This design was run with a modified .lib file in place of the original IHP SG13G2 PDK's. Gate delays, capacitances and power were changed (see the excerpt below), so these are not the results of the original IHP SG13G2. The PDK's .lef, .gds and wire RC files are unchanged.

**src/rtl/mem_rr_arbiter_if.sv**
```systemverilog
// Requester-side and memory-side signals of the round-robin memory-port arbiter.
interface mem_rr_arbiter_if #(
    parameter int NUM_REQ = 3,
    parameter int ADDR_W  = 16,
    parameter int DATA_W  = 128
);
    localparam int GID_W = $clog2(NUM_REQ);

    logic [NUM_REQ-1:0]        req_read;
    logic [NUM_REQ-1:0]        req_write;
    logic [NUM_REQ*ADDR_W-1:0] req_addr;
    logic [NUM_REQ*DATA_W-1:0] req_wdata;
    logic [NUM_REQ-1:0]        req_resp;
    logic [DATA_W-1:0]         req_rdata;
    logic                      mem_read;
    logic                      mem_write;
    logic [ADDR_W-1:0]         mem_address;
    logic [DATA_W-1:0]         mem_wdata;
    logic                      mem_resp;
    logic [DATA_W-1:0]         mem_rdata;
    logic [GID_W-1:0]          grant_id;
    logic                      busy;
    logic                      timeout_err;

    modport slave (
        input  req_read, req_write, req_addr, req_wdata, mem_resp, mem_rdata,
        output req_resp, req_rdata, mem_read, mem_write, mem_address, mem_wdata,
        output grant_id, busy, timeout_err
    );

    modport master (
        output req_read, req_write, req_addr, req_wdata, mem_resp, mem_rdata,
        input  req_resp, req_rdata, mem_read, mem_write, mem_address, mem_wdata,
        input  grant_id, busy, timeout_err
    );
endinterface

```
**src/rtl/mem_rr_arbiter.sv**
```systemverilog
// Round-robin arbiter sharing one physical-memory port among cache-level requesters,
// with a recovery cycle after each transaction and a sticky no-response watchdog.
module mem_rr_arbiter #(
    parameter int NUM_REQ = 3,
    parameter int ADDR_W  = 16,
    parameter int DATA_W  = 128,
    parameter int TIMEOUT = 255
) (
    input logic              clk,
    input logic              rst_n,
    mem_rr_arbiter_if.slave  bus
);
    localparam int GID_W = $clog2(NUM_REQ);
    localparam int CNT_W = $clog2(TIMEOUT + 1);

    typedef enum logic [1:0] {IDLE, BUSY, DONE} state_t;

    state_t              state;
    logic [GID_W-1:0]    ptr;
    logic [GID_W-1:0]    grant_id;
    logic [GID_W-1:0]    win;
    logic [GID_W-1:0]    idx;
    logic                found;
    logic                mem_read;
    logic                mem_write;
    logic                busy;
    logic                timeout_err;
    logic [ADDR_W-1:0]   address;
    logic [DATA_W-1:0]   wdata;
    logic [CNT_W-1:0]    wait_cnt;
    logic [NUM_REQ-1:0]  active;
    logic [NUM_REQ-1:0]  req_resp;

    assign active = bus.req_read | bus.req_write;

    // Scan ptr+1, ptr+2, ... so the last completed requester has lowest priority.
    always_comb begin
        found = 1'b0;
        win   = '0;
        idx   = '0;
        for (int k = 1; k <= NUM_REQ; k++) begin
            idx = GID_W'((int'(ptr) + k) % NUM_REQ);
            if (!found && active[idx]) begin
                found = 1'b1;
                win   = idx;
            end
        end
    end

    always_comb begin
        req_resp = '0;
        if (state == BUSY && bus.mem_resp)
            req_resp[grant_id] = 1'b1;
    end

    always_ff @(posedge clk or negedge rst_n) begin
        if (!rst_n) begin
            state       <= IDLE;
            ptr         <= GID_W'(NUM_REQ - 1);
            grant_id    <= '0;
            address     <= '0;
            wdata       <= '0;
            wait_cnt    <= '0;
            timeout_err <= 1'b0;
            mem_read    <= 1'b0;
            mem_write   <= 1'b0;
            busy        <= 1'b0;
        end else begin
            case (state)
                IDLE: begin
                    if (found) begin
                        state     <= BUSY;
                        grant_id  <= win;
                        address   <= bus.req_addr[int'(win)*ADDR_W +: ADDR_W];
                        wdata     <= bus.req_wdata[int'(win)*DATA_W +: DATA_W];
                        wait_cnt  <= '0;
                        busy      <= 1'b1;
                        mem_write <= bus.req_write[win];
                        mem_read  <= !bus.req_write[win];
                    end
                end
                BUSY: begin
                    if (bus.mem_resp) begin
                        state     <= DONE;
                        ptr       <= grant_id;
                        busy      <= 1'b0;
                        mem_read  <= 1'b0;
                        mem_write <= 1'b0;
                    end else if (wait_cnt == CNT_W'(TIMEOUT)) begin
                        // Flag only; the transaction keeps waiting for memory.
                        timeout_err <= 1'b1;
                    end else begin
                        wait_cnt <= wait_cnt + 1'b1;
                    end
                end
                DONE:    state <= IDLE;
                default: state <= IDLE;
            endcase
        end
    end

    assign bus.req_resp    = req_resp;
    assign bus.req_rdata   = bus.mem_rdata;
    assign bus.mem_read    = mem_read;
    assign bus.mem_write   = mem_write;
    assign bus.mem_address = address;
    assign bus.mem_wdata   = wdata;
    assign bus.grant_id    = grant_id;
    assign bus.busy        = busy;
    assign bus.timeout_err = timeout_err;
endmodule

```
**src/flat_wrapper.sv**
```systemverilog
// flat-port wrapper written by rule: the top's interface ports become plain ports
module mem_rr_arbiter_flat 
#(
    parameter int NUM_REQ = 3,
    parameter int ADDR_W  = 16,
    parameter int DATA_W  = 128,
    parameter int TIMEOUT = 255
)
  (clk, rst_n, bus_req_read, bus_req_write, bus_req_addr, bus_req_wdata, bus_mem_resp, bus_mem_rdata, bus_req_resp, bus_req_rdata, bus_mem_read, bus_mem_write, bus_mem_address, bus_mem_wdata, bus_grant_id, bus_busy, bus_timeout_err);
  mem_rr_arbiter_if #(.NUM_REQ(NUM_REQ), .ADDR_W(ADDR_W), .DATA_W(DATA_W)) bus_i ();
  input logic clk;
  input logic rst_n;
  input wire logic [$bits(bus_i.req_read)-1:0] bus_req_read;
  input wire logic [$bits(bus_i.req_write)-1:0] bus_req_write;
  input wire logic [$bits(bus_i.req_addr)-1:0] bus_req_addr;
  input wire logic [$bits(bus_i.req_wdata)-1:0] bus_req_wdata;
  input wire logic [$bits(bus_i.mem_resp)-1:0] bus_mem_resp;
  input wire logic [$bits(bus_i.mem_rdata)-1:0] bus_mem_rdata;
  output wire logic [$bits(bus_i.req_resp)-1:0] bus_req_resp;
  output wire logic [$bits(bus_i.req_rdata)-1:0] bus_req_rdata;
  output wire logic [$bits(bus_i.mem_read)-1:0] bus_mem_read;
  output wire logic [$bits(bus_i.mem_write)-1:0] bus_mem_write;
  output wire logic [$bits(bus_i.mem_address)-1:0] bus_mem_address;
  output wire logic [$bits(bus_i.mem_wdata)-1:0] bus_mem_wdata;
  output wire logic [$bits(bus_i.grant_id)-1:0] bus_grant_id;
  output wire logic [$bits(bus_i.busy)-1:0] bus_busy;
  output wire logic [$bits(bus_i.timeout_err)-1:0] bus_timeout_err;
  assign bus_i.req_read = bus_req_read;
  assign bus_i.req_write = bus_req_write;
  assign bus_i.req_addr = bus_req_addr;
  assign bus_i.req_wdata = bus_req_wdata;
  assign bus_i.mem_resp = bus_mem_resp;
  assign bus_i.mem_rdata = bus_mem_rdata;
  assign bus_req_resp = bus_i.req_resp;
  assign bus_req_rdata = bus_i.req_rdata;
  assign bus_mem_read = bus_i.mem_read;
  assign bus_mem_write = bus_i.mem_write;
  assign bus_mem_address = bus_i.mem_address;
  assign bus_mem_wdata = bus_i.mem_wdata;
  assign bus_grant_id = bus_i.grant_id;
  assign bus_busy = bus_i.busy;
  assign bus_timeout_err = bus_i.timeout_err;
  mem_rr_arbiter #(.NUM_REQ(NUM_REQ), .ADDR_W(ADDR_W), .DATA_W(DATA_W), .TIMEOUT(TIMEOUT)) u_core (.clk(clk), .rst_n(rst_n), .bus(bus_i));
endmodule
```
**config.mk**
```make
export PLATFORM = ihp-sg13g2
export DESIGN_NAME = mem_rr_arbiter_flat
export DESIGN_NICKNAME = d
export VERILOG_FILES = /design/src/rtl/mem_rr_arbiter_if.sv /design/src/rtl/mem_rr_arbiter.sv /design/src/flat_wrapper.sv
export SDC_FILE = /design/constraint.sdc
export NUM_CORES = 1
export LEC_CHECK = 0
export BUFFER_PORTS_ARGS = -buffer_cell sg13g2_buf_2
export CAP_MARGIN = 15
export CORE_AREA = 17 17 271 274
export DETAILED_ROUTE_END_ITERATION = 6
export DIE_AREA = 0 0 288 291
export LIB_FILES = /design/modified/sg13g2_stdcell_typ_1p20V_25C.lib
export SYNTH_ARGS = -nofsm -noshare
export SYNTH_HDL_FRONTEND = slang
export SYNTH_SLANG_ARGS = --single-unit
```
**constraint.sdc**
```tcl
create_clock -name clk -period 2.4 [get_ports clk]
set_input_delay 0.12 -clock clk [delete_from_list [all_inputs] [get_ports clk]]
set_output_delay 0.12 -clock clk [all_outputs]
set_load 0.02 [all_outputs]
```
**ihp-sg13g2_excerpts/config.mk**
```make
# Some lines of ihp-sg13g2/config.mk
# A value set with ?= is a default, which the design's own settings replace.
export DONT_USE_CELLS += \
sg13g2_lgcp_1 \
sg13g2_sighold \
sg13g2_slgcp_1 \
sg13g2_dfrbp_2
export IO_PLACER_V ?= Metal2
export IO_PLACER_H ?= Metal3
export MIN_ROUTING_LAYER    ?= Metal2
export MAX_ROUTING_LAYER    ?= Metal5
```
**ihp-sg13g2_excerpts/tech.lef**
```lef
# Some lines of ihp-sg13g2/lef/sg13g2_tech.lef
LAYER Metal2
  TYPE ROUTING ;
  DIRECTION VERTICAL ;
  PITCH 0.48 ;
  WIDTH 0.20 ;
END Metal2
LAYER Metal3
  TYPE ROUTING ;
  DIRECTION HORIZONTAL ;
  PITCH 0.42 ;
  WIDTH 0.20 ;
END Metal3
LAYER Metal4
  TYPE ROUTING ;
  DIRECTION VERTICAL ;
  PITCH 0.48 ;
  WIDTH 0.20 ;
END Metal4
LAYER Metal5
  TYPE ROUTING ;
  DIRECTION HORIZONTAL ;
  PITCH 0.42 ;
  WIDTH 0.20 ;
END Metal5
# Some lines of ihp-sg13g2/lef/sg13g2_stdcell.lef
SITE CoreSite
  CLASS CORE ;
  SIZE 0.48 BY 3.78 ;
END CoreSite
```
**ihp-sg13g2_excerpts/setRC.tcl**
```tcl
# Some lines of ihp-sg13g2/setRC.tcl
# Resistance in kohm and capacitance in pF, per um of wire. Final timing uses extracted values instead.
set_layer_rc -layer Metal2 -resistance 2.53519E-03 -capacitance 1.69121E-04
set_layer_rc -layer Metal3 -resistance 1.54329E-03 -capacitance 1.82832E-04
set_layer_rc -layer Metal4 -resistance 6.31424E-04 -capacitance 1.66454E-04
set_layer_rc -layer Metal5 -resistance 6.84051E-04 -capacitance 8.57431E-05
set_wire_rc -signal -resistance 2.07259E-03 -capacitance 1.73072E-04
set_wire_rc -clock -resistance 2.48603E-03 -capacitance 1.44812E-04
```
**ihp-sg13g2_excerpts/modified/cells.lib**
```liberty
/* Modified .lib (not the original IHP SG13G2 values) */
/* An excerpt, not the whole library; the values are the modified ones that the flow read. Cells:
   for some kinds of gate, the type with the most instances after synthesis (run 1). Some cells of
   the worst setup path after synthesis (run 1) are included. Some of that path's arcs have their
   delay table, with only the index points near the path's slews and loads. Where several tables fit
   an arc's edges, the slowest sets its delay; tables that set no delay on this path are left out.
   Further tables are examples, with their first few index points only. Other cells, attributes and
   tables are omitted. */
/* /design/modified/sg13g2_stdcell_typ_1p20V_25C.lib (modified) */
library (sg13g2_stdcell_typ_1p20V_25C) {
  delay_model : table_lookup;
  capacitive_load_unit (1,pf);
  leakage_power_unit : "1pW";
  time_unit : "1ns";
  voltage_unit : "1V";
  nom_voltage : 1.2;
  power_lut_template (POWER_7x7ds1) {
    variable_1 : input_transition_time;
    variable_2 : total_output_net_capacitance;
  }
  lu_table_template (TIMING_DELAY_7x7ds1) {
    variable_1 : input_net_transition;
    variable_2 : total_output_net_capacitance;
  }
  power_lut_template (passive_POWER_7x1ds1) {
    variable_1 : input_transition_time;
  }
  cell (sg13g2_a21o_1) {
    area : 12.7008;
    pin (X) {
      direction : "output";
      function : "((A1*A2)+B1)";
      max_capacitance : 0.3;
      timing () {
        related_pin : "B1";
        timing_sense : positive_unate;
        timing_type : combinational;
        when : "(A1 * !A2)";
        cell_fall (TIMING_DELAY_7x7ds1) {
          index_1 ("0.0186, 0.0966");
          index_2 ("0.001, 0.0234");
          values ( \
            "0.0721122, 0.123802", \
            "0.09804, 0.150028" \
          );
        }
      }
    }
    pin (A1) {
      direction : "input";
      capacitance : 0.00201101;
      rise_capacitance : 0.00200539;
      fall_capacitance : 0.00201664;
    }
    pin (A2) {
      direction : "input";
      capacitance : 0.00207743;
      rise_capacitance : 0.00211003;
      fall_capacitance : 0.00204483;
    }
    pin (B1) {
      direction : "input";
      capacitance : 0.00194741;
      rise_capacitance : 0.00199501;
      fall_capacitance : 0.00189981;
    }
  }
  cell (sg13g2_a22oi_1) {
    area : 10.8486;
    cell_leakage_power : 102.76;
    pin (Y) {
      direction : "output";
      function : "!((A1*A2)+(B1*B2))";
      max_capacitance : 0.3;
    }
    pin (A1) {
      direction : "input";
      capacitance : 0.00229667;
      rise_capacitance : 0.00227962;
      fall_capacitance : 0.00231372;
    }
    pin (A2) {
      direction : "input";
      capacitance : 0.00229081;
      rise_capacitance : 0.00232882;
      fall_capacitance : 0.0022528;
    }
    pin (B1) {
      direction : "input";
      capacitance : 0.00224802;
      rise_capacitance : 0.00234954;
      fall_capacitance : 0.00214652;
    }
    pin (B2) {
      direction : "input";
      capacitance : 0.00223139;
      rise_capacitance : 0.0022783;
      fall_capacitance : 0.00218448;
    }
  }
  cell (sg13g2_and2_1) {
    area : 9.072;
    cell_leakage_power : 66.0528;
    pin (X) {
      direction : "output";
      function : "(A*B)";
      max_capacitance : 0.3;
      timing () {
        related_pin : "A";
        timing_sense : positive_unate;
        timing_type : combinational;
        cell_rise (TIMING_DELAY_7x7ds1) {
          index_1 ("0.0186, 0.0966, 0.174");
          index_2 ("0.001, 0.0234, 0.039");
          values ( \
            "0.0450823, 0.0918558, 0.121574", \
            "0.0669713, 0.114407, 0.144073", \
            "0.0813355, 0.129333, 0.159153" \
          );
        }
      }
    }
    pin (A) {
      direction : "input";
      capacitance : 0.00266969;
      rise_capacitance : 0.00267159;
      fall_capacitance : 0.00266778;
    }
    pin (B) {
      direction : "input";
      capacitance : 0.00266293;
      rise_capacitance : 0.00271897;
      fall_capacitance : 0.00260688;
    }
  }
  cell (sg13g2_buf_1) {
    area : 7.2576;
    cell_leakage_power : 67.2934;
    pin (X) {
      direction : "output";
      function : "A";
      max_capacitance : 0.3;
    }
    pin (A) {
      direction : "input";
      capacitance : 0.00224076;
      rise_capacitance : 0.0022698;
      fall_capacitance : 0.00221171;
    }
  }
  cell (sg13g2_buf_2) {
    area : 9.072;
    pin (X) {
      direction : "output";
      function : "A";
      max_capacitance : 0.6;
      timing () {
        related_pin : "A";
        timing_sense : positive_unate;
        timing_type : combinational;
        cell_rise (TIMING_DELAY_7x7ds1) {
          index_1 ("0.0186, 0.0966");
          index_2 ("0.001, 0.0468");
          values ( \
            "0.0504615, 0.113582", \
            "0.0841576, 0.148251" \
          );
        }
      }
    }
    pin (A) {
      direction : "input";
      capacitance : 0.00259307;
      rise_capacitance : 0.00263637;
      fall_capacitance : 0.00254976;
    }
  }
  cell (sg13g2_dfrbpq_1) {
    area : 48.9888;
    cell_leakage_power : 321.625;
    pin (Q) {
      direction : "output";
      function : "IQ";
      max_capacitance : 0.3;
      timing () {
        related_pin : "CLK";
        timing_sense : non_unate;
        timing_type : rising_edge;
        cell_rise (TIMING_DELAY_7x7ds1) {
          index_1 ("0.0186, 0.0966");
          index_2 ("0.001, 0.0234");
          values ( \
            "0.175069, 0.248143", \
            "0.217149, 0.290866" \
          );
        }
      }
    }
    pin (CLK) {
      direction : "input";
      capacitance : 0.00227114;
      rise_capacitance : 0.00243487;
      fall_capacitance : 0.00208012;
      internal_power () {
        rise_power (passive_POWER_7x1ds1) {
          index_1 ("0.0186, 0.0966, 0.174");
          values ( \
            "0.00817463, 0.00788877, 0.00790831" \
          );
        }
      }
    }
    pin (D) {
      direction : "input";
      capacitance : 0.00116409;
      rise_capacitance : 0.00115581;
      fall_capacitance : 0.00117237;
    }
    pin (RESET_B) {
      direction : "input";
      capacitance : 0.00417106;
      rise_capacitance : 0.0041792;
      fall_capacitance : 0.00416427;
    }
    ff (IQ,IQN) {
      clear : "RESET_B'";
      clocked_on : "CLK";
      next_state : "D";
    }
  }
  cell (sg13g2_inv_1) {
    area : 5.4432;
    cell_leakage_power : 37.8019;
    pin (Y) {
      direction : "output";
      function : "!(A)";
      max_capacitance : 0.3;
      timing () {
        related_pin : "A";
        timing_sense : negative_unate;
        timing_type : combinational;
        cell_rise (TIMING_DELAY_7x7ds1) {
          index_1 ("0.0186, 0.0966, 0.174");
          index_2 ("0.001, 0.0234, 0.039");
          values ( \
            "0.0226212, 0.0933866, 0.140951", \
            "0.0438167, 0.140117, 0.189576", \
            "0.0544052, 0.177133, 0.232361" \
          );
        }
      }
      internal_power () {
        related_pin : "A";
        rise_power (POWER_7x7ds1) {
          index_1 ("0.0186, 0.0966");
          index_2 ("0.001, 0.0234");
          values ( \
            "0.00188278, 0.00242114", \
            "0.00188222, 0.00212145" \
          );
        }
      }
    }
    pin (A) {
      direction : "input";
      capacitance : 0.0025807;
      rise_capacitance : 0.00262728;
      fall_capacitance : 0.00253414;
    }
  }
  cell (sg13g2_mux2_1) {
    area : 18.144;
    cell_leakage_power : 103.462;
    pin (X) {
      direction : "output";
      function : "(!S*A0)+(S*A1)";
      max_capacitance : 0.3;
      timing () {
        related_pin : "S";
        timing_sense : negative_unate;
        timing_type : combinational;
        when : "(A0 * !A1)";
        cell_fall (TIMING_DELAY_7x7ds1) {
          index_1 ("0.0186, 0.0966");
          index_2 ("0.001, 0.0234, 0.039");
          values ( \
            "0.103955, 0.153513, 0.180608", \
            "0.128994, 0.178498, 0.205684" \
          );
        }
      }
      internal_power () {
        related_pin : "S";
        rise_power (POWER_7x7ds1) {
          index_1 ("0.0186, 0.0966, 0.174");
          index_2 ("0.001, 0.0234");
          values ( \
            "0.00925831, 0.00964652", \
            "0.00916514, 0.00953366", \
            "0.00913331, 0.00942962" \
          );
        }
      }
    }
    pin (A0) {
      direction : "input";
      capacitance : 0.00261372;
      rise_capacitance : 0.00265363;
      fall_capacitance : 0.0025738;
    }
    pin (A1) {
      direction : "input";
      capacitance : 0.00271153;
      rise_capacitance : 0.00275129;
      fall_capacitance : 0.00267178;
    }
    pin (S) {
      direction : "input";
      capacitance : 0.00474729;
      rise_capacitance : 0.00479079;
      fall_capacitance : 0.00470379;
    }
  }
  cell (sg13g2_nand3_1) {
    area : 9.072;
    cell_leakage_power : 63.6449;
    pin (Y) {
      direction : "output";
      function : "!(A*B*C)";
      max_capacitance : 0.3;
      timing () {
        related_pin : "A";
        timing_sense : negative_unate;
        timing_type : combinational;
        cell_fall (TIMING_DELAY_7x7ds1) {
          index_1 ("0.0186, 0.0966, 0.174");
          index_2 ("0.001, 0.0234");
          values ( \
            "0.0382188, 0.156811", \
            "0.0603959, 0.18886", \
            "0.0745009, 0.219526" \
          );
        }
      }
    }
    pin (A) {
      direction : "input";
      capacitance : 0.00213103;
      rise_capacitance : 0.00215765;
      fall_capacitance : 0.00210441;
    }
    pin (B) {
      direction : "input";
      capacitance : 0.00222702;
      rise_capacitance : 0.00230503;
      fall_capacitance : 0.00214901;
    }
    pin (C) {
      direction : "input";
      capacitance : 0.00220459;
      rise_capacitance : 0.00229419;
      fall_capacitance : 0.00211499;
    }
  }
  cell (sg13g2_nor2_1) {
    area : 7.2576;
    cell_leakage_power : 68.8265;
    pin (Y) {
      direction : "output";
      function : "!(A+B)";
      max_capacitance : 0.3;
    }
    pin (A) {
      direction : "input";
      capacitance : 0.00273661;
      rise_capacitance : 0.00271096;
      fall_capacitance : 0.00276226;
    }
    pin (B) {
      direction : "input";
      capacitance : 0.00262715;
      rise_capacitance : 0.00269349;
      fall_capacitance : 0.00256081;
    }
  }
  cell (sg13g2_nor3_1) {
    area : 9.072;
    pin (Y) {
      direction : "output";
      function : "!(A+B+C)";
      max_capacitance : 0.3;
      timing () {
        related_pin : "A";
        timing_sense : negative_unate;
        timing_type : combinational;
        cell_rise (TIMING_DELAY_7x7ds1) {
          index_1 ("0.0186, 0.0966");
          index_2 ("0.001, 0.0234");
          values ( \
            "0.0598779, 0.21497", \
            "0.0798252, 0.236328" \
          );
        }
      }
    }
    pin (A) {
      direction : "input";
      capacitance : 0.00270988;
      rise_capacitance : 0.00267312;
      fall_capacitance : 0.00274664;
    }
    pin (B) {
      direction : "input";
      capacitance : 0.00272003;
      rise_capacitance : 0.00271139;
      fall_capacitance : 0.00272869;
    }
    pin (C) {
      direction : "input";
      capacitance : 0.00260888;
      rise_capacitance : 0.00267856;
      fall_capacitance : 0.00253921;
    }
  }
  cell (sg13g2_o21ai_1) {
    area : 9.072;
    cell_leakage_power : 60.7872;
    pin (Y) {
      direction : "output";
      function : "!((A1+A2)*B1)";
      max_capacitance : 0.3;
      timing () {
        related_pin : "A1";
        timing_sense : negative_unate;
        timing_type : combinational;
        cell_rise (TIMING_DELAY_7x7ds1) {
          index_1 ("0.0186, 0.0966, 0.174");
          index_2 ("0.001, 0.0234");
          values ( \
            "0.0494627, 0.165484", \
            "0.0705577, 0.189464", \
            "0.0842742, 0.209986" \
          );
        }
      }
    }
    pin (A1) {
      direction : "input";
      capacitance : 0.00364127;
      rise_capacitance : 0.00374131;
      fall_capacitance : 0.00354123;
    }
    pin (A2) {
      direction : "input";
      capacitance : 0.00360785;
      rise_capacitance : 0.00380974;
      fall_capacitance : 0.00340595;
    }
    pin (B1) {
      direction : "input";
      capacitance : 0.0034664;
      rise_capacitance : 0.00356359;
      fall_capacitance : 0.00336921;
    }
  }
  cell (sg13g2_or2_1) {
    area : 9.072;
    cell_leakage_power : 75.8307;
    pin (X) {
      direction : "output";
      function : "(A+B)";
      max_capacitance : 0.3;
      timing () {
        related_pin : "B";
        timing_sense : positive_unate;
        timing_type : combinational;
        cell_rise (TIMING_DELAY_7x7ds1) {
          index_1 ("0.0186, 0.0966, 0.174, 0.3294");
          index_2 ("0.001, 0.0234, 0.039");
          values ( \
            "0.0365335, 0.0824712, 0.112799", \
            "0.0604552, 0.106881, 0.137311", \
            "0.0754551, 0.122471, 0.152788", \
            "0.0961954, 0.14564, 0.175807" \
          );
        }
      }
    }
    pin (A) {
      direction : "input";
      capacitance : 0.00241938;
      rise_capacitance : 0.00241011;
      fall_capacitance : 0.00242863;
    }
    pin (B) {
      direction : "input";
      capacitance : 0.00225118;
      rise_capacitance : 0.00230198;
      fall_capacitance : 0.00220036;
    }
  }
  cell (sg13g2_xnor2_1) {
    area : 14.5152;
    cell_leakage_power : 153.866;
    pin (Y) {
      direction : "output";
      function : "!(A^B)";
      max_capacitance : 0.3;
      timing () {
        related_pin : "A";
        timing_sense : non_unate;
        timing_type : combinational;
        cell_rise (TIMING_DELAY_7x7ds1) {
          index_1 ("0.0186, 0.0966");
          index_2 ("0.001, 0.0234, 0.039");
          values ( \
            "0.0369893, 0.126762, 0.187916", \
            "0.0557177, 0.148636, 0.210038" \
          );
        }
      }
    }
    pin (A) {
      direction : "input";
      capacitance : 0.00483474;
      rise_capacitance : 0.00486328;
      fall_capacitance : 0.0048062;
    }
    pin (B) {
      direction : "input";
      capacitance : 0.00437595;
      rise_capacitance : 0.00439426;
      fall_capacitance : 0.00435763;
    }
  }
}
```
Results with the modified .lib:
## Cells and area after synthesis (run 1), for the excerpt's cell types

Instances and area:

| library cell | count | area of all instances (µm²) |
|---|---|---|
| inv_1 | 300 | 1633.0 |
| dfrbpq_1 | 162 | 7936.2 |
| o21ai_1 | 153 | 1388.0 |
| a22oi_1 | 147 | 1594.7 |
| mux2_1 | 146 | 2649.0 |
| buf_1 | 139 | 1008.8 |
| buf_2 | 40 | 362.9 |
| nor2_1 | 11 | 79.8 |
| and2_1 | 7 | 63.5 |
| nand3_1 | 7 | 63.5 |
| nor3_1 | 7 | 63.5 |
| a21o_1 | 4 | 50.8 |
| or2_1 | 4 | 36.3 |
| xnor2_1 | 2 | 29.0 |
| types not in the excerpt (13) | 48 | 660.4 |
| total | 1177 | 17619.5 |

## Cell delays on the worst setup path before layout (run 1)

No wires, ideal clock.

- Path kind: register to register
- Clock arrival at the launching flip-flop: 0.0000 ns

Arcs:

| library cell | pins | edge in and out | slew at the input (ns) | fanout | load capacitance (pF) | cell delay (ns) |
|---|---|---|---|---|---|---|
| dfrbpq_1 | CLK to Q | rise to rise | 0.0000 | 6 | 0.0140 | 0.2075 |
| nand3_1 | A to Y | rise to fall | 0.0753 | 1 | 0.0026 | 0.0630 |
| buf_2 | A to X | fall to fall | 0.0488 | 6 | 0.0164 | 0.0863 |
| nor3_1 | A to Y | fall to rise | 0.0349 | 4 | 0.0103 | 0.1288 |
| or2_1 | B to X | rise to rise | 0.1314 | 1 | 0.0026 | 0.0706 |
| buf_2 | A to X | rise to rise | 0.0181 | 6 | 0.0208 | 0.0775 |
| mux2_1 | S to X | rise to fall | 0.0480 | 1 | 0.0019 | 0.1154 |
| a21o_1 | B1 to X | fall to fall | 0.0242 | 1 | 0.0012 | 0.0744 |

- Arrival: 0.8235 ns
- Required time: 2.2690 ns
- Setup slack: 1.4455 ns

Results with the modified .lib:
==> out/metrics.yaml, run 1 <==
cts-root-buf: "buf_8"
grt.total_usage_pct: 9.65
violations: "max-fanout violations"
synthCells: 1177
slew_viol_final: 0
wl_per_cell_um: 32.8
r2r_slack_ns: 0.65
holdCritStartpoint: "bus_req_wdata[55]"
yosysSeqAreaShare_pct: 45.0
fin_worst_skew_ns: 0.00526
peakVddDrop_v: 0.00686
yosysUniqueCellTypes: 27
clock_sinks: 162
timing.rr.start: "u_core.ptr[1]"
hp-class: "input port to register"
dp_hpwl_um: 50200
grt_pass1_vias: 11800
worst_ep_arrival_time_ns: 1.94
cts_resized: 0
drt_first_iter_violations: 786
syn_area_um2: 17600
layout-drive-gt1-share_pct: 33.0
finalHoldViolations: 0
slowest_delay_ns: 0.33
htree_levels: 5
die_w_um: 288
taps: 0
r2r_end: "u_core.bus.mem_wdata[30]"
p_leak_nw: 1910
syn-num-nets: 1746
portBuffers: 593
fp.dieH_um: 291
preCtsSetupSlack_ns: 0.727
max_slew_margin_pct: 75.7
cts.clk_slew.worst_paths_ns: 0.03
antenna_found_initial: 0
path_class: "register to register"
ys_seq_elements: 162
cts_tree: "built"
ff2ff_path_depth: 9
cp_slowest_cell: "dlygate4sd3_1"
ant_nets: 0
core_um2: 64200
max_freq_mhz: 572
rsz0062_at_grt: "false"
min_to: "u_core.bus.mem_wdata[55]"
die_area_um2: 83800
finalSetupTns_ns: 0
cts_setup_buffers: 0
finalCritPeriodShare_pct: 72.8
first_pass_iters: 5
grt-ovfl-total: 0
io_pins: 850
cts_max_path_buffers: 3
cp_common_cell: "buf_1"
routed_wirelength_um: 64400
setup_viol: 0
cts.hold.buffers_added: 209
globalplace.congestion: 0.622
drc: 0
power_density_nw_per_um2: 551
yosysWarnings: 1
final_nets: 2534
syn2layout_area_growth_pct: 54.2
timing.final.ws_setup_ns: 0.652
whs_path_depth: 4
num_rows: 67
cp_max_fo: 8
status: "finished with violations"
path_cells: "nor2_1, a22oi_1, nand2_2, buf_2, buf_1, buf_1, mux2_1, o21ai_1, dlygate4sd3_1"
endpoint_kind: "register"
vias: 11200
clock_latency_ns: 0.33
worst_pin_slew_ns: 0.609
grt_pass1_wl_um: 92500
fin_crit_ns: 1.75
antenna_cells: 0
grt_max_degree: 17
start_util_pct: 27.5
viasPerCell: 5.70
drv_fanout: 1
cts_buffers: 49
maxCapViolations: 0
avgSynthCellArea_um2: 15.0
cp.required_ns: 2.60
startpoint_type: "register"
==> report_power, final <==
part | internal [mW] | switching [mW]
registers | 4.05 | 0.489
logic | 3.82 | 3.18
clock network | 2.56 | 0.883
total | 10.4 | 4.56
==> cells in the mapped netlist, drive strengths merged <==
library cell	number	area (µm²)
nand3	7	63.5
o21ai	153	1390
xnor2	2	29.0
nor3	7	63.5
nand3b	2	25.4
or4	1	14.5
buf	200	1770
dfrbpq	162	7940
a22oi	147	1590
nand2b	2	18.1
nor4	1	10.9
a21o	4	50.8
or2	4	36.3
mux2	146	2650
nand2	8	61.7
nor2	11	79.8
nor2b	1	9.07
xor2	1	14.5
or3	2	25.4
a21oi	9	81.6
inv	300	1630
and2	7	63.5
==> stage by stage <==
stage / hold WS (ns) / std cells / util, % / cell area [µm²] / total power [mW]
after floorplan: 0.229 / 1177 / - / 17600 / 7.95
after global placement: 0.240 / 1703 / 34.6 / 22200 / 10.0
after detailed placement: 0.240 / 1703 / 34.6 / 22200 / 10.1
after CTS: 0.000124 / 1963 / 42.3 / 27100 / 15.0
after global routing: 0.000356 / 1965 / 42.3 / 27200 / 15.8
final: 0.0144 / 1965 / 42.3 / 27200 / 15.0
==> final cells by class <==
cell class | count | area [µm²]
fillers | 3761 | 37000
repair buffers | 937 | 9810
flip-flops and latches | 162 | 7940
multi-input cells | 515 | 6290
inverters | 300 | 1630
clock buffers | 51 | 1520
==> how the worst max path moves through the flow <==
stage	start	endpoint	cells past startpoint
after CTS	u_core.ptr[1]	u_core.bus.mem_wdata[30]	8
after detailed placement	bus_req_write[0]	u_core.bus.mem_address[5]	8
final	u_core.ptr[1]	u_core.bus.mem_wdata[30]	9
after global routing	u_core.ptr[0]	u_core.bus.mem_wdata[30]	8
after floorplan	u_core.wait_cnt[0]	u_core.wait_cnt[0]	7
after global placement	bus_req_write[0]	u_core.bus.mem_address[3]	8
==> worst max-delay path: cells and delay by family, from the launching register on <==
family,cells,cell delay (ns)
buf+inv,4,0.90
flops,1,0.24
simple gates,2,0.16
mux,1,0.16
compound gates,2,0.15
==> registers in the layout (all words and copies together) (netlist names), 2 cells and up <==
register                flops
u_core.ptr                  2
u_core.bus.mem_address     16
u_core.bus.grant_id         2
u_core.state                2
u_core.wait_cnt             8
u_core.bus.mem_wdata      128
==> cells in the final DEF (no fill, tap or decap), types with 4 or more instances in the layout <==
master / instances
a21o_1: 4
a21oi_1: 9
a22oi_1: 147
and2_1: 7
buf_1: 129
buf_16: 16
buf_2: 598
buf_8: 33
dfrbpq_1: 162
dlygate4sd3_1: 211
inv_1: 300
mux2_1: 146
nand2_1: 7
nand3_1: 7
nor2_1: 11
nor3_1: 7
o21ai_1: 153
or2_1: 4
==> cells by family (layout without fill, tap and decap cells) <==
family | after synthesis | in the layout | synth area share, %
XOR/XNOR | 3 | 3 | 0.247
buffers and inverters | 500 | 1288 | 19.3
AO/OA/AOI/OAI | 313 | 313 | 17.7
flip-flops | 162 | 162 | 45.0
multiplexers | 146 | 146 | 15.0
AND/OR/NAND/NOR | 53 | 53 | 2.68
==> per-layer routing <==
layer | up-vias | part of all wire (%) | wire [µm] | GRT usage (%)
Metal5 | - | 0.27 | 177 | 0.0891
Metal4 | 8 | 5.0 | 3230 | 1.06
Metal3 | 415 | 47 | 30000 | 16.0
Metal2 | 5340 | 48 | 31000 | 22.2
Metal1 | 5428 | - | - | -
Power figures use the tool's default switching activity.
==> run 2: changes to the inputs <==
- clock period: 2.4 -> 1.71 ns (I/O delays scaled with it)
Results with the modified .lib:
==> run 2 against run 1 <==
Net effect:
- the flow still finishes with violations (max-fanout violations)
- final cell count rose by 4.1%
- die area did not move
- clock skew fell by 0.0013 ns
- non-clock buffer count up 80
- combinational power rose by 73%
- setup slack worse by 0.55 ns
- sequential share of layout area down 1.4 points
- final area is 5.0% higher
- maximum frequency up 8.8%
- clock power increased by 40%
- worst hold slack better by 0.0089 ns
- first-iteration DRC count fell by 8.8%
- largest power group unchanged
==> out/metrics.yaml, run 2 (same netlist as run 1, synthesis figures left out) <==
violations: "max-fanout violations"
status: "finished with violations"
drv_fanout: 1
holdWs_ns: 0.0233
setup_viol: 0
core_um2: 64200
cts.clk_slew.worst_paths_ns: 0.02
final_cell_mix: "buf_2, inv_1, dlygate4sd3_1, dfrbpq_1, o21ai_1"
pwr-share-comb_pct: 51.9
ant_nets: 0
power_density_nw_per_um2: 813
largest_reg_flops: 128
preCtsSetupSlack_ns: 0.401
syn2layout_area_growth_pct: 61.9
place_inst: 1708
viasPerCell: 5.62
fin_worst_skew_ns: 0.00392
globalplace.congestion: 0.630
final_nets: 2614
path_class: "register to register"
hp-class: "input port to register"
slew_viol_final: 0
cp_max_fo: 8
grt-ovfl-total: 0
multi_input_area_um2: 6290
final-seq-area_um2: 7940
busiest_layer: "Metal2"
critPathLaunch: "u_core.ptr[0]"
p_leak_nw: 1850
wl_per_cell_um: 31.9
stdcell_area_um2: 28500
metal2_usage_pct: 22.7
timing.rr.start: "u_core.ptr[0]"
ff2ff_path_depth: 10
r2r_slack_ns: 0.10
layout.filler_cells: 3742
finalHoldViolations: 0
io_pins: 850
vias: 11500
cts_max_path_buffers: 3
power_switching_mw: 6.58
max_slew_margin_pct: 89.4
crit_path_end: "u_core.bus.mem_address[7]"
die_area_um2: 83800
startpoint_type: "register"
drc: 0
worst_pin_slew_ns: 0.267
seqPwrFrac_pct: 27.3
routed_wirelength_um: 65100
p_sw_share_pct: 28.3
drt_first_iter_violations: 717
antenna_cells: 0
use_metal3_pct: 16.4
grt_pass1_wl_um: 93800
fin_cells: 2045
clock_latency_ns: 0.33
rsz0062_at_grt: "false"
die_w_um: 288
cts_tree: "built"
holdCritStartpoint: "bus_req_wdata[74]"
start_util_pct: 27.5
clkPwrFrac_pct: 20.8
timing.final.ws_setup_ns: 0.104
taps: 0
cp.required_ns: 1.91
use_metal4_pct: 0.786
grt_pass1_vias: 12100
fin_crit_ns: 1.61
final_common_cell: "buf_2"
finalSetupTns_ns: 0
layout-drive-gt1-share_pct: 32.8
cts_buffers: 49
peakVddDrop_v: 0.0230
r2r_end: "u_core.bus.mem_address[7]"
maxCapViolations: 0
p_int_mw: 16.6
place_area_um2: 22300
worst_ep_arrival_time_ns: 1.80
grt_max_degree: 17
portBuffers: 593
fp.dieH_um: 291
antenna_found_initial: 0
endpoint_kind: "register"
num_rows: 67
dp_hpwl_um: 49500
first_pass_iters: 5
max_freq_mhz: 623
finalCritPeriodShare_pct: 93.9
grt.total_usage_pct: 9.79
htree_levels: 5
clock_sinks: 162
cts-root-buf: "buf_8"
[run 2: how the worst min path moves through the flow]
stage,end,cells after the start
6_report,u_core.bus.mem_wdata[74],4
5_1_grt,u_core.bus.mem_wdata[71],4
4_1_cts,u_core.bus.mem_wdata[71],4
3_5_place_dp,bus_req_rdata[116],0
3_3_place_gp,bus_req_rdata[116],0
2_1_floorplan,u_core.bus.busy,0
[run 2: critical path, stage by stage, from the launching register on]
cell,delay [ns]
dfrbpq_1,0.24
nor2_1,0.07
a22oi_1,0.08
nand2_2,0.05
buf_2,0.10
buf_8,0.09
buf_1,0.14
buf_2,0.17
mux2_1,0.14
o21ai_1,0.07
dlygate4sd3_1,0.34
[run 2: final cells by class]
cell class,instances,area share [%]
timing repair buffer,1017,39.1
inverter,300,5.72
multi-input combinational,515,22.0
sequential,162,27.8
clock buffer,51,5.32
[run 2: through the flow]
step / utilization (%) / total power [mW]
after floorplan: - / 11.2
after global placement: 34.8 / 14.2
after detailed placement: 34.8 / 14.3
after CTS: 44.4 / 23.1
after global routing: 44.5 / 24.4
final: 44.5 / 23.2
[run 2: layer usage]
| metal | wire length, µm | up-vias |
|---|---|---|
| Metal1 | - | 5584 |
| Metal2 | 31400 | 5483 |
| Metal3 | 30600 | 421 |
| Metal4 | 3150 | 4 |
| Metal5 | 12 | - |
[run 2: repair_timing]
action,in CTS,in global routing
setup endpoints to repair,0,22
hold buffers,284,0
resized for setup,0,2
setup buffers,0,2
hold endpoints to repair,144,0
[run 2: power by group through the flow]
stage	clock network, mW	logic, mW	registers [mW]
6_report	4.83	12.1	6.33
5_1_grt	5.09	12.9	6.47
4_1_cts	4.92	11.8	6.33
3_5_place_dp	0	8.00	6.33
3_3_place_gp	0	7.88	6.32
2_1_floorplan	0	4.10	7.06
==> run 3: changes to the inputs <==
--- a/config.mk
+++ b/config.mk
@@ -13,2 +13,3 @@
 export LIB_FILES = /design/modified/sg13g2_stdcell_typ_1p20V_25C.lib
+export SLEW_MARGIN = 20
 export SYNTH_ARGS = -nofsm -noshare
==> constraint.sdc (replaced) <==
create_clock -name clk -period 1.71 [get_ports clk]
set_input_delay 0.171 -clock clk [delete_from_list [all_inputs] [get_ports clk]]
set_output_delay 0.171 -clock clk [all_outputs]
set_load 0.02 [all_outputs]
Results with the modified .lib:
==> run 3 against run 2 <==
Net effect:
- the run still ends with max-fanout violations unresolved
- maximum frequency rose by 8.4%
- via count fell by 8.5%
- register-to-register slack improved by 0.24 ns
- final area fell by 11%
- setup slack improved by 0.12 ns
- wire length fell by 5.3%
- critical path depth fell by 5
- sequential power barely moved
- core utilization fell by 5.0 points
- sequential cell count did not move
- final cell count fell by 9.7%
- critical endpoint is now bus_req_resp[1]
- highest routed layer unchanged
==> out/metrics.yaml, run 3 (same netlist as run 1, synthesis figures left out) <==
timing.rr.start: "u_core.ptr[0]"
grt_pass1_wl_um: 88000
wl_metal3_um: 29300
clkPwrFrac_pct: 24.8
fp.dieH_um: 291
cp.required_ns: 1.54
grt-ovfl-total: 0
layout-drive-gt1-share_pct: 36.7
violations: "max-fanout violations"
path_cells: "nor2b_1, nand2_1, nor2_1, and2_1, buf_2"
peakVddDrop_v: 0.00978
max_slew_margin_pct: 88.2
grt_pass1_vias: 11200
worst_pin_slew_ns: 0.295
hp-class: "input port to register"
preCtsSetupSlack_ns: 0.304
ant_nets: 0
timing.final.ws_setup_ns: 0.228
critPathLaunch: "u_core.state[0]"
power_switching_mw: 6.23
cts.clk_slew.worst_paths_ns: 0.03
dp_hpwl_um: 50700
final_common_cell: "buf_2"
p_sw_share_pct: 32.0
critPathBufInv: 1
seqPwrFrac_pct: 32.5
cts-root-buf: "buf_8"
first_pass_iters: 5
p_int_mw: 13.3
utilization_pct: 39.4
num_rows: 67
metal4WireLength_um: 2350
vias: 10500
routed_wirelength_um: 61700
crit_path_end: "bus_req_resp[1]"
maxCapViolations: 0
cts_tree: "built"
final_nets: 2415
finalSetupTns_ns: 0
cp_top_family: "simple AND/OR/NAND/NOR gates"
clock_latency_ns: 0.33
fin_crit_ns: 1.48
io_pins: 850
wl_per_cell_um: 33.4
cts_buffers: 49
place_area_um2: 22500
slew_viol_final: 0
ff2ff_path_depth: 7
drt_first_iter_violations: 576
globalplace.congestion: 0.637
rsz0062_at_grt: "false"
die_area_um2: 83800
p_leak_nw: 1960
routed.top_layer: "Metal5"
drv_fanout: 1
r2r_end: "u_core.bus.mem_address[5]"
antenna_cells: 0
viasPerCell: 5.70
stdcell_area_um2: 25300
worst_ep_arrival_time_ns: 1.31
r2r_slack_ns: 0.34
cts_max_path_buffers: 3
path_class: "register to output pin"
cp_max_fo: 7
grt_max_degree: 17
cp_slowest_cell: "dfrbpq_1"
largest_reg_flops: 128
die_w_um: 288
core_um2: 64200
fin_worst_skew_ns: 0.00391
metal2_length_um: 30000
portBuffers: 593
syn2layout_area_growth_pct: 43.6
pwr-share-comb_pct: 42.7
cts_setup_buffers: 0
power_density_nw_per_um2: 769
grt.total_usage_pct: 9.26
setup_viol: 0
max_freq_mhz: 675
cp.depth: 5
clock_sinks: 162
drc: 0
final_cell_mix: "buf_2, inv_1, dfrbpq_1, o21ai_1, a22oi_1"
finalHoldViolations: 0
status: "finished with violations"
slowest_delay_ns: 0.23
finalCritPeriodShare_pct: 86.7
taps: 0
startpoint_type: "register"
antenna_found_initial: 1
htree_levels: 5
start_util_pct: 27.5
endpoint_kind: "output pin"
==> run 3: final cells by class <==
class | count | area (µm²)
timing repair buffer | 818 | 7950
fill | 3947 | 38900
multi-input combinational | 515 | 6290
inverter | 300 | 1630
sequential | 162 | 7940
clock buffer | 51 | 1520
==> run 3: through the flow <==
step	total power, mW	hold slack (ns)	cells
global placement	14.4	0.288	1713
floorplan	11.2	0.280	1177
finish	19.5	0.0214	1846
CTS	19.6	0.000297	1830
detailed placement	14.5	0.299	1713
global route	20.5	0.000307	1846
==> run 3: power groups by stage <==
| stage | clock [mW] | combinational, mW | sequential, mW |
|---|---|---|---|
| finish | 4.83 | 8.31 | 6.34 |
| global route | 5.09 | 8.97 | 6.48 |
| CTS | 4.91 | 8.32 | 6.34 |
| detailed placement | 0 | 8.18 | 6.36 |
| global placement | 0 | 8.04 | 6.35 |
| floorplan | 0 | 4.10 | 7.06 |
==> run 3: worst register-to-register path, stage delays in order, from the launching register on <==
cell and delay [ns]:
dfrbpq_1 0.27, inv_1 0.08, a22oi_1 0.07, nand2_2 0.25
buf_1 0.20, buf_1 0.19, mux2_1 0.12, o21ai_1 0.05
==> run 3: timing repair <==
action	CTS	global route
resized for setup	0	0
hold buffers	66	16
endpoints found under the setup margin	0	0
endpoints found under the hold margin	66	16
==> run 3: how the worst min path moves through the flow <==
stage | from | endpoint | slack [ns] | depth (start not counted)
after floorplan | rst_n | u_core.bus.busy | 0.28 | 0
after detailed placement | u_core.bus.mem_write | u_core.bus.mem_write | 0.30 | 2
after CTS | bus_req_wdata[169] | u_core.bus.mem_wdata[41] | 0.0003 | 3
after global routing | bus_req_wdata[240] | u_core.bus.mem_wdata[112] | 0.0003 | 3
after global placement | u_core.bus.timeout_err | u_core.bus.timeout_err | 0.29 | 2
final | bus_req_wdata[222] | u_core.bus.mem_wdata[94] | 0.02 | 3
==> run 3: routing by layer <==
layer   GRT usage (%)  up-vias
Metal1              -     5186
Metal2           21.4     4983
Metal3           15.6      340
Metal4          0.673        8
Metal5              0        -
